$ cat config.mk
export PLATFORM = asap7
export DESIGN_NAME = dpwm_duty_scheduler
export DESIGN_NICKNAME = d
export VERILOG_FILES = /design/src/rtl/dpwm_duty_scheduler.sv
export SDC_FILE = /design/constraint.sdc
export NUM_CORES = 1
export LEC_CHECK = 0
export BUFFER_PORTS_ARGS = -buffer_cell BUFx4_ASAP7_75t_R
export CORE_ASPECT_RATIO = 1.75
export CORE_MARGIN = 1
export CORE_UTILIZATION = 37
export CORNER = BC
export DETAILED_ROUTE_END_ITERATION = 6
export SYNTH_ARGS = -nofsm -noshare
export SYNTH_HDL_FRONTEND = slang
export SYNTH_SLANG_ARGS = --single-unit
$ cat constraint.sdc
# times in ps, capacitances in fF
create_clock -name clk_in -period 240 [get_ports clk_in]
set_input_delay 48 -clock clk_in [delete_from_list [all_inputs] [get_ports clk_in]]
set_output_delay 48 -clock clk_in [all_outputs]
set_load 3 [all_outputs]
$ cat src/rtl/dpwm_duty_scheduler.sv
// dpwm_duty_scheduler: sequences the 9-bit duty word for a dithered DPWM.
// Duty changes land only on dither-frame boundaries (every 8th pwm_tick).
// The scheduler also does soft-start ramping, DMAX clamping and fault
// shutdown.
// Optional feature macro: DPWM_SLEW_LIMIT_EN. When it is defined, each
// frame-boundary step in RUN is limited to +/- SLEW_MAX.
module dpwm_duty_scheduler #(
  parameter int DW       = 9,
  parameter int DMAX     = 460,
  parameter int SS_STEP  = 4,
  parameter int SLEW_MAX = 16
) (
  input  logic          clk_in,
  input  logic          rst,
  input  logic          en,
  input  logic          fault,
  input  logic          pwm_tick,
  input  logic          cmd_valid,
  input  logic [DW-1:0] cmd_duty,
  output logic          cmd_ready,
  output logic [DW-1:0] d_n_out,
  output logic [2:0]    frame_pos,
  output logic          frame_start,
  output logic          ss_done,
  output logic [1:0]    state
);

  typedef enum logic [1:0] {
    IDLE  = 2'b00,
    SOFT  = 2'b01,
    RUN   = 2'b10,
    FAULT = 2'b11
  } state_e;

  // One extra bit, so that ramp/slew sums cannot wrap.
  localparam int WW = DW + 1;
  localparam logic [DW-1:0] DMAX_C  = DW'(DMAX);
  localparam logic [WW-1:0] SS_W    = WW'(SS_STEP);
  localparam logic [WW-1:0] SLEW_W  = WW'(SLEW_MAX);

  state_e        state_q, state_d;
  logic [DW-1:0] duty_q, duty_d;
  logic [2:0]    pos_q, pos_d;
  logic          fstart_q, fstart_d;
  logic          ss_done_q, ss_done_d;
  logic [DW-1:0] target_q, target_d;
  logic [DW-1:0] pend_q, pend_d;
  logic          pend_valid_q, pend_valid_d;

  logic          active;
  logic          fb;
  logic          acc;
  logic [DW-1:0] cmd_clamped;
  logic [WW-1:0] ss_sum;

  assign active      = (state_q == SOFT) || (state_q == RUN);
  assign fb          = pwm_tick && (pos_q == 3'd7) && active;
  assign acc         = cmd_valid && cmd_ready;
  assign cmd_clamped = (cmd_duty > DMAX_C) ? DMAX_C : cmd_duty;
  assign ss_sum      = {1'b0, duty_q} + SS_W;

  // The ready signal depends only on state and buffer occupancy, so it does
  // not combinationally depend on cmd_valid.
  always_comb begin
    unique case (state_q)
      IDLE, SOFT: cmd_ready = 1'b1;
      RUN:        cmd_ready = ~pend_valid_q;
      default:    cmd_ready = 1'b0;
    endcase
  end

  // Next-state and datapath update; the exits to FAULT and IDLE override everything else.
  always_comb begin
    // NOTE: every variable gets a default first, so no path can infer a latch.
    state_d      = state_q;
    duty_d       = duty_q;
    pos_d        = pos_q;
    fstart_d     = fb;
    ss_done_d    = ss_done_q;
    target_d     = target_q;
    pend_d       = pend_q;
    pend_valid_d = pend_valid_q;

    if (active && pwm_tick) pos_d = pos_q + 3'd1;

    unique case (state_q)
      IDLE: begin
        duty_d = '0;
        pos_d  = '0;
        if (acc) target_d = cmd_clamped;
        if (en) state_d = SOFT;
      end
      SOFT: begin
        if (acc) target_d = cmd_clamped;
        if (fb) begin
          if ((target_q < duty_q) || (ss_sum >= {1'b0, target_q})) begin
            duty_d    = target_q;
            state_d   = RUN;
            ss_done_d = 1'b1;
          end else begin
            duty_d = ss_sum[DW-1:0];
          end
        end
      end
      RUN: begin
        if (acc) begin
          pend_d       = cmd_clamped;
          pend_valid_d = 1'b1;
        end
        if (fb && pend_valid_q) begin
`ifdef DPWM_SLEW_LIMIT_EN
          if ({1'b0, pend_q} > ({1'b0, duty_q} + SLEW_W)) begin
            duty_d = duty_q + SLEW_W[DW-1:0];
          end else if (({1'b0, pend_q} + SLEW_W) < {1'b0, duty_q}) begin
            duty_d = duty_q - SLEW_W[DW-1:0];
          end else begin
            duty_d       = pend_q;
            pend_valid_d = 1'b0;
          end
`else
          duty_d       = pend_q;
          pend_valid_d = 1'b0;
`endif
        end
      end
      default: begin
        duty_d       = '0;
        pos_d        = '0;
        pend_valid_d = 1'b0;
        ss_done_d    = 1'b0;
        if (!fault && !en) state_d = IDLE;
      end
    endcase

    if (fault && (state_q != FAULT)) begin
      state_d      = FAULT;
      duty_d       = '0;
      pos_d        = '0;
      fstart_d     = 1'b0;
      ss_done_d    = 1'b0;
      pend_valid_d = 1'b0;
    end else if (active && !en) begin
      state_d      = IDLE;
      duty_d       = '0;
      pos_d        = '0;
      fstart_d     = 1'b0;
      ss_done_d    = 1'b0;
      pend_valid_d = 1'b0;
    end
  end

  // State and datapath registers with asynchronous active-high clear.
  always_ff @(posedge clk_in or posedge rst) begin
    // NOTE: non-blocking assignments keep every register sampling pre-edge values.
    if (rst) begin
      state_q      <= IDLE;
      duty_q       <= '0;
      pos_q        <= '0;
      fstart_q     <= 1'b0;
      ss_done_q    <= 1'b0;
      target_q     <= '0;
      pend_q       <= '0;
      pend_valid_q <= 1'b0;
    end else begin
      state_q      <= state_d;
      duty_q       <= duty_d;
      pos_q        <= pos_d;
      fstart_q     <= fstart_d;
      ss_done_q    <= ss_done_d;
      target_q     <= target_d;
      pend_q       <= pend_d;
      pend_valid_q <= pend_valid_d;
    end
  end

  assign d_n_out     = duty_q;
  assign frame_pos   = pos_q;
  assign frame_start = fstart_q;
  assign ss_done     = ss_done_q;
  assign state       = state_q;

endmodule
# Yosys cells after proc, flatten, opt, wreduce, memory -nomap -nowiden
# Index checks and enable logic that the tools add are counted.
[totals]
ff_bits = 35
in_bits = 15
output_inout_bits = 17
wordCells = 81
[classes]
addsub = 2
n_lt_le_gt_ge = 3
n_eq_ne = 13
n_mux = 31
bitwise = 1
n_reduce_logical = 23
[op_table]
columns = ["cell", "count"]
rows = [
  ["$mux 9", 6],
  ["$pmux 9 s2", 1],
  ["$mux 2", 6],
  ["$mux 3", 4],
  ["$ne 4x1->1 const B", 3],
  ["$add 9x3->10 const B", 1],
  ["$ge 10x9->1", 1],
  ["$mux 1", 10],
  ["$gt 9x9->1 const B", 1],
  ["$lt 9x9->1", 1],
  ["$ne 3x1->1 const B", 3],
  ["$logic_and 1x1->1", 8],
  ["$reduce_and 2->1", 4],
  ["$pmux 1 s2", 3],
  ["$pmux 2 s3", 1],
  ["$reduce_or 2->1", 3],
  ["$ne 5x2->1 const B", 1],
  ["$reduce_and 5->1", 1],
  ["$reduce_bool 5->1", 1],
  ["$ne 4x2->1 const B", 1],
  ["$ne 4x4->1 const B", 1],
  ["$add 3x1->3 const B", 1],
  ["$eq 3x3->1 const B", 1],
  ["$reduce_and 3->1", 1],
  ["other kinds (7)", 9],
]

# Logic depth before layout (Yosys ltp)
# Gate-level depths: netlist of the first run.
[depth]
word_depth = 9
mapped_depth = 9
mapped_depth_nobuf = 7

# Worst setup path before layout of the first run
# No wires, ideal clock.
[synth_timing]
kind = "register to register"
from = "register duty_q[5] (netlist: d_n_out[5])"
to = "register state_q[1] (netlist: state[1])"
setup_ps = 14.9
arrival_time_ps = 232.3
required_ps = 225.1
path_slack_ps = -7.1
path_stages_with_launch = 8
path_buffers = 0
synth_period_minus_slack_ps = 247.1
path_cell_list = "DFFASRHQNx1 -> OR5x1 -> XNOR2x2 -> XNOR2x1 -> AND5x2 -> OA21x2 -> OA21x2 -> AO221x2"
[synth_via]
elab_chain_len = 5
elab_cells_between_ends = 6
cone_classes = "add/sub: 1; order compare: 2; eq/ne: 1; reduce/logical: 2"
[synth_lines]
columns = ["element", "line", "rtl"]
rows = [
  ["start, declared", "42", "logic [DW-1:0] duty_q, duty_d;"],
  ["start signal, assigned", "166", "duty_q <= duty_d;"],
  ["$add 9x3->10", "60", "assign ss_sum = {1'b0, duty_q} + SS_W;"],
  ["$ge 10x9->1", "96", "if ((target_q < duty_q) || (ss_sum >= {1'b0, target_q})) begin"],
  ["$logic_or 1x1->1 *", "96", ""],
  ["$ne 4x1->1 (no line) *", "-", ""],
  ["$reduce_and 5->1 (no line) *", "-", ""],
  ["end signal, assigned", "165", "state_q <= state_d;"],
  ["end, declared", "41", "state_e state_q, state_d;"],
]
# Mark *: on every way between the ends. The rest lies on a longest branch, timed or not.
# A chain may end at the register's enable or synchronous reset.

# Final worst setup path of the first run
[layout_timing]
from = "register duty_q[3] (netlist: d_n_out[3])"
to = "register duty_q[5] (netlist: d_n_out[5])"
[layout_via]
elab_chain_len = 8
elab_cells_between_ends = 9
cone_classes = "add/sub: 1; order compare: 2; mux: 5; reduce/logical: 1"
[layout_lines]
columns = ["element", "line", "rtl"]
rows = [
  ["$add 9x3->10", "60", ""],
  ["$ge 10x9->1", "96", ""],
  ["$logic_or 1x1->1", "96", ""],
  ["$mux 9 *", "96", ""],
  ["$mux 9 *", "95", "if (fb) begin"],
  ["$pmux 9 s2 *", "86", "unique case (state_q)"],
  ["$mux 9 *", "142", "end else if (active && !en) begin"],
  ["$mux 9 *", "135", "if (fault && (state_q != FAULT)) begin"],
]
# Mark *: on every way between the ends. The rest lies on a longest branch, timed or not. The select of a mux whose other input is x is not followed.

==> results.yml, run 1 <==
clock_tree:
  cts_max_level: 2
  root_buffer: "BUFx4"
  clock_latency_ps: 41
  postCtsHoldBufs: 0
  cts.sinks: 35
  cts_buffers: 5
  clockBufferDepth: 2
  clk_pin_slew_ps: 16
  tritoncts: "built"
place:
  dpl.cell_count: 416
  place_hpwl_um: 587.5
  dpl_worst_slack_ps: -9.992
  port_buffers: 31
  gp_congestion: 0.5862
setup_path:
  critPathMaxStageDelay_ps: 51
  worstPathMaxFanout: 4
  cp.arrival_ps: 281
  r2r_cells: 9
  r2r_slack_ps: -3
  crit_chain: "OR4x2, BUFx6f, XNOR2x2, AO32x1, AND2x4, BUFx6f, OR3x1, OA21x2, OA22x2"
  critPathLaunchType: "flop"
  crit_path_start: "d_n_out[3]"
  crit_type: "reg -> reg"
  cp.required_ps: 277
  crit_slowest_cell: "DFFASRHQNx1"
  r2r_end: "d_n_out[5]"
  cp_common_cell: "BUFx6f"
  end_kind: "flop"
  r2r_start: "d_n_out[3]"
layout:
  drive_gt1_frac: 0.3887
  n_antenna_cell: 0
  most-common-layout-cells: "36 x BUFx4, 35 x DFFASRHQNx1, 35 x TIEHIx1, 27 x INVx1, 24 x BUFx3"
  syn_to_final_growth_pct: 29.34
  final_common_cell: "BUFx4"
  nNetsFinal: 351
  final_cells: 429
yosys:
  synth_area_leader_cell: "DFFASRHQNx1"
  seq_area_frac_synth: 0.3886
  ys_warn_count: 1
  post_synth_fa_ha_maj_area_fraction: 0.003843
  synth_cell_types: 41
  synth-xor-area-share: 0.04313
  synthTopCellsByArea: "DFFASRHQNx1 39%, OA21x2 6.0%, AO21x1 5.9%"
  netlist_instances: 248
  synth_comb_area_leader: "simple AND/OR/NAND/NOR gates"
  syn_avg_cell_area_sq_um: 0.1377
  syn_area_sq_um: 34.15
  synth_compound_area_frac: 0.2481
  ys.flop_type: "DFFASRHQNx1"
  async_flop_share: 1.000
  yosys_register_bits: 35
  yosysTopAreaCellShare: 0.3886
  synth-simple-area-share: 0.2494
timing:
  timing.final.crit_share: 1.014
  rsz0062_at_grt: "true"
  finalCriticalPeriod_ps: 243.5
  relSlewSlack: 0.6751
  fin_ws_ps: -3.452
  fin_worst_skew_ps: 2.666
  drv_slew: 0
  hold_viol: 0
  worst_slew_pin_slew_ps: 104.0
  timing.fmax_mhz: 4108
  finalSetupViolCount: 4
detailed_routing:
  m4_length_um: 36
  drt-total-wl_um: 733
  wl_m2_um: 250
  ant_nets: 0
  wl_m3_um: 424
  route.detailed.drc: 0
  dr.pass1.iters: 4
  avgViaCountPerCell: 6.000
  drt_iter0_markers: 42
  vias: 2574
  post_drt_wl_per_cell_um: 1.709
die:
  fp.coreArea_sq_um: 89.20
  initial_core_util: 0.3828
  row_count: 46
  dieArea_sq_um: 136.2
  die_x_um: 9.261
  ios: 32
  die_h_um: 14.71
power:
  irDropWorstVdd_mv: 3.419
  p_leak_uw: 0.02519
  pwr_density_cell_nw_per_um2: 14800
job:
  cap_violations: 0
run_status:
  outcome: "complete, but fails checks"
  violations: "setup timing"
global_route:
  grt_use_total: 0.06990
  grt_max_degree: 26
  overflow: 0
  grt_pass1_vias: 2518
  grt_pass1_wl_um: 1193
worst_hold_path:
  hold_path.class: "in -> async"
## worst max-delay path, delay by kind of cell, from the launching register on
family          cells  cell delay, ps
compound gates      3              60
flops               1              51
xor+xnor            1              19
buf+inv             2              29
simple gates        3              79
## stage by stage
step	hold slack, ps	TNS, ps	util	instance area [sq um]	power (uW)
4_1_cts	25.87	-8.432	0.4949	44.15	657.1
2_1_floorplan	40.27	-7.244	-	35.63	436.7
3_3_place_gp	42.23	-43.69	0.4766	42.52	489.6
6_report	25.83	-7.985	0.4951	44.16	653.8
3_5_place_dp	42.55	-71.87	0.4766	42.52	489.9
5_1_grt	25.40	-52.57	0.4951	44.16	677.0
## flip-flops by register name, indices dropped and copies added (netlist names)
register	flops
d_n_out	9
pend_q	9
target_q	9
frame_pos	3
state	2
frame_start	1
pend_valid_q	1
ss_done	1
## metal layers
metal / vias up / GRT usage / share of wire
M1: 1003 / - / -
M2: 1450 / 0.1293 / 0.34
M3: 100 / 0.1670 / 0.58
M4: 21 / 0.01583 / 0.049
M5: 0 / 0.02322 / 0.029
M6: 0 / 0 / 0
M7: - / 0 / 0
## Yosys cell counts, types with 2 or more instances
cell	count
DFFASRHQNx1	35
AND3x1	15
OA21x2	20
OAI22x1	2
BUFx6f	2
OA211x2	4
XNOR2x2	5
AO32x1	2
XNOR2x1	2
XOR2x2	2
OA22x2	6
NOR3x1	3
AND2x2	10
OR3x2	2
AND4x1	4
NOR2x1	9
OAI21x1	9
AO21x1	23
AOI221x1	2
OR3x1	11
NAND2x1	17
NAND3x1	3
OR2x2	5
AOI21x1	3
BUFx2	7
OR4x1	3
INVx1	27
AO22x1	2
## kinds of logic (layout without fill, tap and decap cells)
family                     Yosys count  count (layout)
and+or+nand+nor                     87              87
AOI/OAI and AO/OA                   76              76
buffers and inverters               39              94
DFF                                 35              35
xor gates and xnor gates             9               9
adders and majority gates            1               1
other                                1              35
## area by class of cell
cell class                      count  area [sq um]
Timing Repair Buffer               58         5.701
Fill cell                         491         45.04
Inverter                           28         1.239
Clock buffer                        8        0.8894
Tap cell                           92         2.683
Tie cell                           35         1.531
Sequential cell                    35         13.27
Multi-Input combinational cell    173         18.85
## power breakdown
part | switching [uW] | total, uW | internal, uW
registers | 36.9 | 252 | 215
logic | 111 | 239 | 128
clock network | 73.9 | 162 | 88.4
## what timing repair did
item | CTS | global route
endpoints found under the setup margin | 11 | 11
setup buffers | 5 | 0
resized for setup | 3 | 1
pin swaps | 6 | 3
## worst max path at each step
| stage | endpoint | slack (ps) |
|---|---|---|
| 6_report | d_n_out[5] | -3 |
| 2_1_floorplan | state[1] | -7 |
| 3_5_place_dp | d_n_out[5] | -10 |
| 5_1_grt | d_n_out[3] | -8 |
| 3_3_place_gp | state[1] | -8 |
| 4_1_cts | d_n_out[5] | -3 |
No activity file was read; power rests on OpenSTA's default activity.
==> run 2, diff against run 1 <==
--- a/config.mk
+++ b/config.mk
@@ -6,11 +6,14 @@
 export NUM_CORES = 1
 export LEC_CHECK = 0
 export BUFFER_PORTS_ARGS = -buffer_cell BUFx4_ASAP7_75t_R
+export CELL_PAD_IN_SITES_DETAIL_PLACEMENT = 2
+export CELL_PAD_IN_SITES_GLOBAL_PLACEMENT = 2
 export CORE_ASPECT_RATIO = 1.75
 export CORE_MARGIN = 1
-export CORE_UTILIZATION = 37
+export CORE_UTILIZATION = 35
 export CORNER = BC
 export DETAILED_ROUTE_END_ITERATION = 6
+export PLACE_DENSITY_LB_ADDON = 0.1
 export SYNTH_ARGS = -nofsm -noshare
 export SYNTH_HDL_FRONTEND = slang
 export SYNTH_SLANG_ARGS = --single-unit
==> constraint.sdc (replaced) <==
# times in ps, capacitances in fF
create_clock -name clk_in -period 240 [get_ports clk_in]
set_input_delay 48 -clock clk_in [delete_from_list [all_inputs] [get_ports clk_in]]
set_output_delay 48 -clock clk_in [all_outputs]
set_load 5 [all_outputs]
==> run 2 against run 1 <==
The flow still finishes with violations (setup timing). Core utilization decreased by 3.5 points. Combinational power increased by 4%. Sequential power about the same. Critical path depth decreased by 2. Via count increased by 1.1%. Cell count increased by 0.93%. Die area increased by 4.7%. Clock skew decreased by 0.31 ps. Sequential share of layout area about the same. Non-clock buffer count unchanged. Largest cell class unchanged. Highest routed layer unchanged.
==> results.yml, run 2 (synthesized netlist as in run 1, its figures left out) <==
place:
  gp_congestion: 0.5584
  place_hpwl_um: 693.9
  placed_area_sq_um: 42.66
  port_buffers: 31
timing:
  drv_slew: 0
  fin_ws_ps: -7.061
  finalCriticalPeriod_ps: 247.1
  finalSetupViolCount: 9
  worst_slew_pin_slew_ps: 107.9
  relSlewSlack: 0.6629
  hold_viol: 0
  timing.fmax_mhz: 4048
  timing.final.crit_share: 1.029
  fin_worst_skew_ps: 2.351
  rsz0062_at_grt: "true"
detailed_routing:
  vias: 2603
  avgViaCountPerCell: 6.012
  post_drt_wl_per_cell_um: 2.002
  ant_nets: 0
  drt-total-wl_um: 867
  dr.pass1.iters: 4
  route.detailed.drc: 0
  drt_iter0_markers: 23
clock_tree:
  cts_buffers: 5
  clk_pin_slew_ps: 18
  clockBufferDepth: 2
  tritoncts: "built"
  clock_latency_ps: 42
  cts_max_level: 2
  cts.sinks: 35
  root_buffer: "BUFx4"
die:
  dieArea_sq_um: 142.6
  die_h_um: 15.07
  row_count: 48
  ios: 32
  initial_core_util: 0.3561
  fp.coreArea_sq_um: 95.88
  die_x_um: 9.466
global_route:
  overflow: 0
  grt_use_total: 0.07929
  grt_pass1_wl_um: 1396
  grt_max_degree: 36
  grt_pass1_vias: 2742
setup_path:
  worstPathMaxFanout: 8
  cp.arrival_ps: 277
  critPathLaunchType: "flop"
  cp_common_cell: "OA21x2"
  critPathMaxStageDelay_ps: 50
  crit_slowest_cell: "DFFASRHQNx1"
  cp.required_ps: 270
  crit_type: "reg -> reg"
  crit_chain: "OR5x1, XNOR2x2, XNOR2x1, AND5x2, OA21x2, OA21x2, AO221x2"
  end_kind: "flop"
power:
  irDropWorstVdd_mv: 3.571
  total_power_uw: 670.6
  pwr_density_cell_nw_per_um2: 15190
  p_leak_uw: 0.02508
layout:
  fill_cells: 661
  n_antenna_cell: 0
  drive_gt1_frac: 0.3887
  most-common-layout-cells: "36 x BUFx4, 35 x DFFASRHQNx1, 35 x TIEHIx1, 27 x INVx1, 26 x BUFx3"
  nNetsFinal: 351
  fin_area_sq_um: 44.15
  syn_to_final_growth_pct: 29.29
  final_common_cell: "BUFx4"
run_status:
  violations: "setup timing"
  outcome: "complete, but fails checks"
job:
  cap_violations: 0
worst_hold_path:
  hold_path.class: "in -> reg"
run 2: changes by cell type in the layout (fill, tap and decap cells not counted), sizes merged:
cell / previous run / this run
BUF: 66 / 64
INV: 28 / 30
run 2: final cells by class:
type | instances | area [sq um] | area share
Clock buffer | 6 | 0.7436 | 0.01684
Clock inverter | 2 | 0.1750 | 0.003963
Inverter | 28 | 1.239 | 0.02807
Multi-Input combinational cell | 173 | 18.81 | 0.4260
Sequential cell | 35 | 13.27 | 0.3005
Tap cell | 96 | 2.799 | 0.06341
Tie cell | 35 | 1.531 | 0.03468
Timing Repair Buffer | 58 | 5.584 | 0.1265
run 2: worst max-delay path, delay by kind of cell, from the launching register on:
family          cells  cell delay [ps]
compound gates      3               67
xor+xnor            2               43
flops               1               50
simple gates        2               72
run 2: layer usage:
metal / global-route usage / wire length [um]
M3: 0.1985 / 527
M5: 0.02704 / 28
M2: 0.1350 / 276
M4: 0.01601 / 34
M7: 0 / 0
M6: 0 / 0
run 2: worst paths after layout:
| check | slack, ps | startpoint | endpoint | depth (start not counted) |
|---|---|---|---|---|
| hold reg to reg | 43 | d_n_out[0] | d_n_out[0] | 1 |
| setup reg to reg | -7 | d_n_out[2] | state[1] | 7 |
| setup / recovery | -7 | d_n_out[2] | state[1] | 7 |
| hold / removal | 26 | cmd_duty[6] | target_q[6] | 2 |
| max in group asynchronous | 182 | rst | target_q[3] | 3 |
| min in group asynchronous | 36 | rst | target_q[7] | 3 |
run 2: power breakdown:
| part | internal [uW] | total, uW | switching [uW] |
|---|---|---|---|
| Clock | 83.2 | 172 | 88.4 |
| Combinational | 128 | 248 | 120 |
| Sequential | 215 | 251 | 36.1 |
run 2: what timing repair did:
action	CTS	global route
setup endpoints to repair	9	11
setup buffers	3	2
pin swaps	10	15
resized for setup	1	3
hold buffers	0	0
run 2: per-stage QoR:
step | worst slack (ps) | hold slack, ps | cells | util | TNS (ps)
floorplan | -6.712 | 40.27 | 282 | - | -7.272
global placement | -5.639 | 42.72 | 421 | 0.4450 | -6.018
detailed placement | -7.055 | 42.82 | 421 | 0.4450 | -10.58
CTS | -5.827 | 24.68 | 431 | 0.4565 | -38.25
global route | -10.97 | 23.93 | 433 | 0.4605 | -67.90
finish | -7.061 | 25.75 | 433 | 0.4605 | -24.99
==> run 3, diff against run 2 <==
--- a/config.mk
+++ b/config.mk
@@ -6,14 +6,15 @@
 export NUM_CORES = 1
 export LEC_CHECK = 0
 export BUFFER_PORTS_ARGS = -buffer_cell BUFx4_ASAP7_75t_R
-export CELL_PAD_IN_SITES_DETAIL_PLACEMENT = 2
-export CELL_PAD_IN_SITES_GLOBAL_PLACEMENT = 2
+export CELL_PAD_IN_SITES_DETAIL_PLACEMENT = 1
+export CELL_PAD_IN_SITES_GLOBAL_PLACEMENT = 1
 export CORE_ASPECT_RATIO = 1.75
 export CORE_MARGIN = 1
-export CORE_UTILIZATION = 35
+export CORE_UTILIZATION = 37
 export CORNER = BC
 export DETAILED_ROUTE_END_ITERATION = 6
 export PLACE_DENSITY_LB_ADDON = 0.1
+export SKIP_CTS_REPAIR_TIMING = 1
 export SYNTH_ARGS = -nofsm -noshare
 export SYNTH_HDL_FRONTEND = slang
 export SYNTH_SLANG_ARGS = --single-unit
==> run 3 against run 2 <==
The flow still finishes with violations (setup timing). Global-route usage down 0.51 points. Combinational power down 3%. Core utilization up 2.8 points. Sequential share of layout area up 0.40 points. Flip-flop and latch count unchanged. Final area down 1.3%. Setup slack worse by 2.2 ps. First-iteration DRC count up 100%. Maximum frequency down 0.90%. Clock power down 5%. Via count down 3.3%.
==> results.yml, run 3 (synthesized netlist as in run 1, its figures left out) <==
clock_tree:
  root_buffer: "BUFx4"
  cts_max_level: 2
  clk_pin_slew_ps: 17
  cts.sinks: 35
  clock_latency_ps: 42
  cts_buffers: 5
  tritoncts: "built"
  clockBufferDepth: 2
run_status:
  outcome: "complete, but fails checks"
  violations: "setup timing"
detailed_routing:
  avgViaCountPerCell: 5.948
  route.detailed.drc: 0
  drt-total-wl_um: 781
  dr.pass1.iters: 2
  drt_iter0_markers: 46
  ant_nets: 0
  post_drt_wl_per_cell_um: 1.846
  vias: 2516
die:
  fp.coreArea_sq_um: 89.20
  die_x_um: 9.261
  die_h_um: 14.71
  ios: 32
  row_count: 46
  initial_core_util: 0.3828
  dieArea_sq_um: 136.2
timing:
  hold-worst-slack_ps: 26.43
  worst_slew_pin_slew_ps: 103.9
  timing.fmax_mhz: 4011
  relSlewSlack: 0.6754
  rsz0062_at_grt: "true"
  fin_worst_skew_ps: 2.591
  drv_slew: 0
  fin_ws_ps: -9.307
  timing.final.crit_share: 1.039
  hold_viol: 0
  finalCriticalPeriod_ps: 249.3
  finalSetupViolCount: 11
worst_hold_path:
  holdPathEnd: "target_q[6]"
  hold_path.class: "in -> reg"
  whs_path_depth: 2
  min_from: "cmd_duty[6]"
place:
  dpl_worst_slack_ps: -11.49
  place_hpwl_um: 616.6
  port_buffers: 31
  gp_congestion: 0.5698
setup_path:
  r2r_end: "d_n_out[3]"
  r2r_cells: 9
  cp.arrival_ps: 287
  crit_path_start: "d_n_out[5]"
  cp.required_ps: 277
  crit_type: "reg -> reg"
  r2r_slack_ps: -9
  r2r_start: "d_n_out[5]"
  worstPathMaxFanout: 5
  critPathLaunchType: "flop"
  end_kind: "flop"
power:
  pwr_density_cell_nw_per_um2: 15070
  p_leak_uw: 0.02437
  irDropWorstVdd_mv: 3.565
global_route:
  grt_pass1_vias: 2596
  overflow: 0
  grt_max_degree: 36
  grt_pass1_wl_um: 1260
  grt_use_total: 0.07418
layout:
  nNetsFinal: 345
  most-common-layout-cells: "36 x BUFx4, 35 x DFFASRHQNx1, 35 x TIEHIx1, 27 x INVx1, 23 x AO21x1"
  utilization: 0.4884
  syn_to_final_growth_pct: 27.58
  drive_gt1_frac: 0.3746
  final_common_cell: "BUFx4"
  n_antenna_cell: 0
  fill_cells: 616
job:
  cap_violations: 0
## run 3: cell count changes in the layout (fill, tap and decap cells not counted)
cell,delta
AO21x2,-2
AO21x1,+2
BUFx2,+2
NOR2x2,+1
BUFx6f,+1
NOR2x1,-1
INVx4,-2
BUFx3,-7
## run 3: through the flow
stage	instance area [sq um]	instances	total power (uW)	TNS [ps]
after floorplan	35.63	282	443.0	-7.272
after global placement	42.08	411	492.5	-42.31
after detailed placement	42.08	411	493.2	-65.54
after CTS	42.97	419	656.5	-103.0
after global routing	43.57	423	680.0	-117.4
final	43.57	423	656.7	-61.75
## run 3: where the power goes
part	total (uW)	internal, uW	switching (uW)
Clock	164	88.4	75.5
Combinational	241	124	116
Sequential	252	215	36.6
## run 3: final cells by class
cell class | count | area [sq um] | share of cell area
clock buffers | 8 | 0.8894 | 0.02042
inverters | 28 | 1.239 | 0.02845
multi-input cells | 173 | 18.84 | 0.4324
flip-flops and latches | 35 | 13.27 | 0.3046
well taps | 92 | 2.683 | 0.06158
tie cells | 35 | 1.531 | 0.03514
repair buffers | 52 | 5.118 | 0.1175
## run 3: critical path, cell delays in order (launching register included)
cell	delay [ps]
DFFASRHQNx1	53
OR5x1	41
BUFx3	19
OR2x2	18
AO32x1	27
AND2x4	18
BUFx6f	14
OR3x1	19
OA21x2	17
OA22x2	18
## run 3: routing by layer
metal | wire (um) | vias up | track usage
M1 | - | 991 | -
M2 | 272 | 1426 | 0.1302
M3 | 456 | 78 | 0.1828
M4 | 31 | 21 | 0.01792
M5 | 21 | 0 | 0.02384
M6 | 0 | 0 | 0
M7 | 0 | - | 0
## run 3: worst max path at each step
stage | to | slack [ps] | cells past startpoint
global route | d_n_out[5] | -13 | 9
finish | d_n_out[3] | -9 | 9
CTS | state[1] | -15 | 7
global placement | state[1] | -9 | 7
floorplan | state[1] | -7 | 8
detailed placement | state[1] | -11 | 7
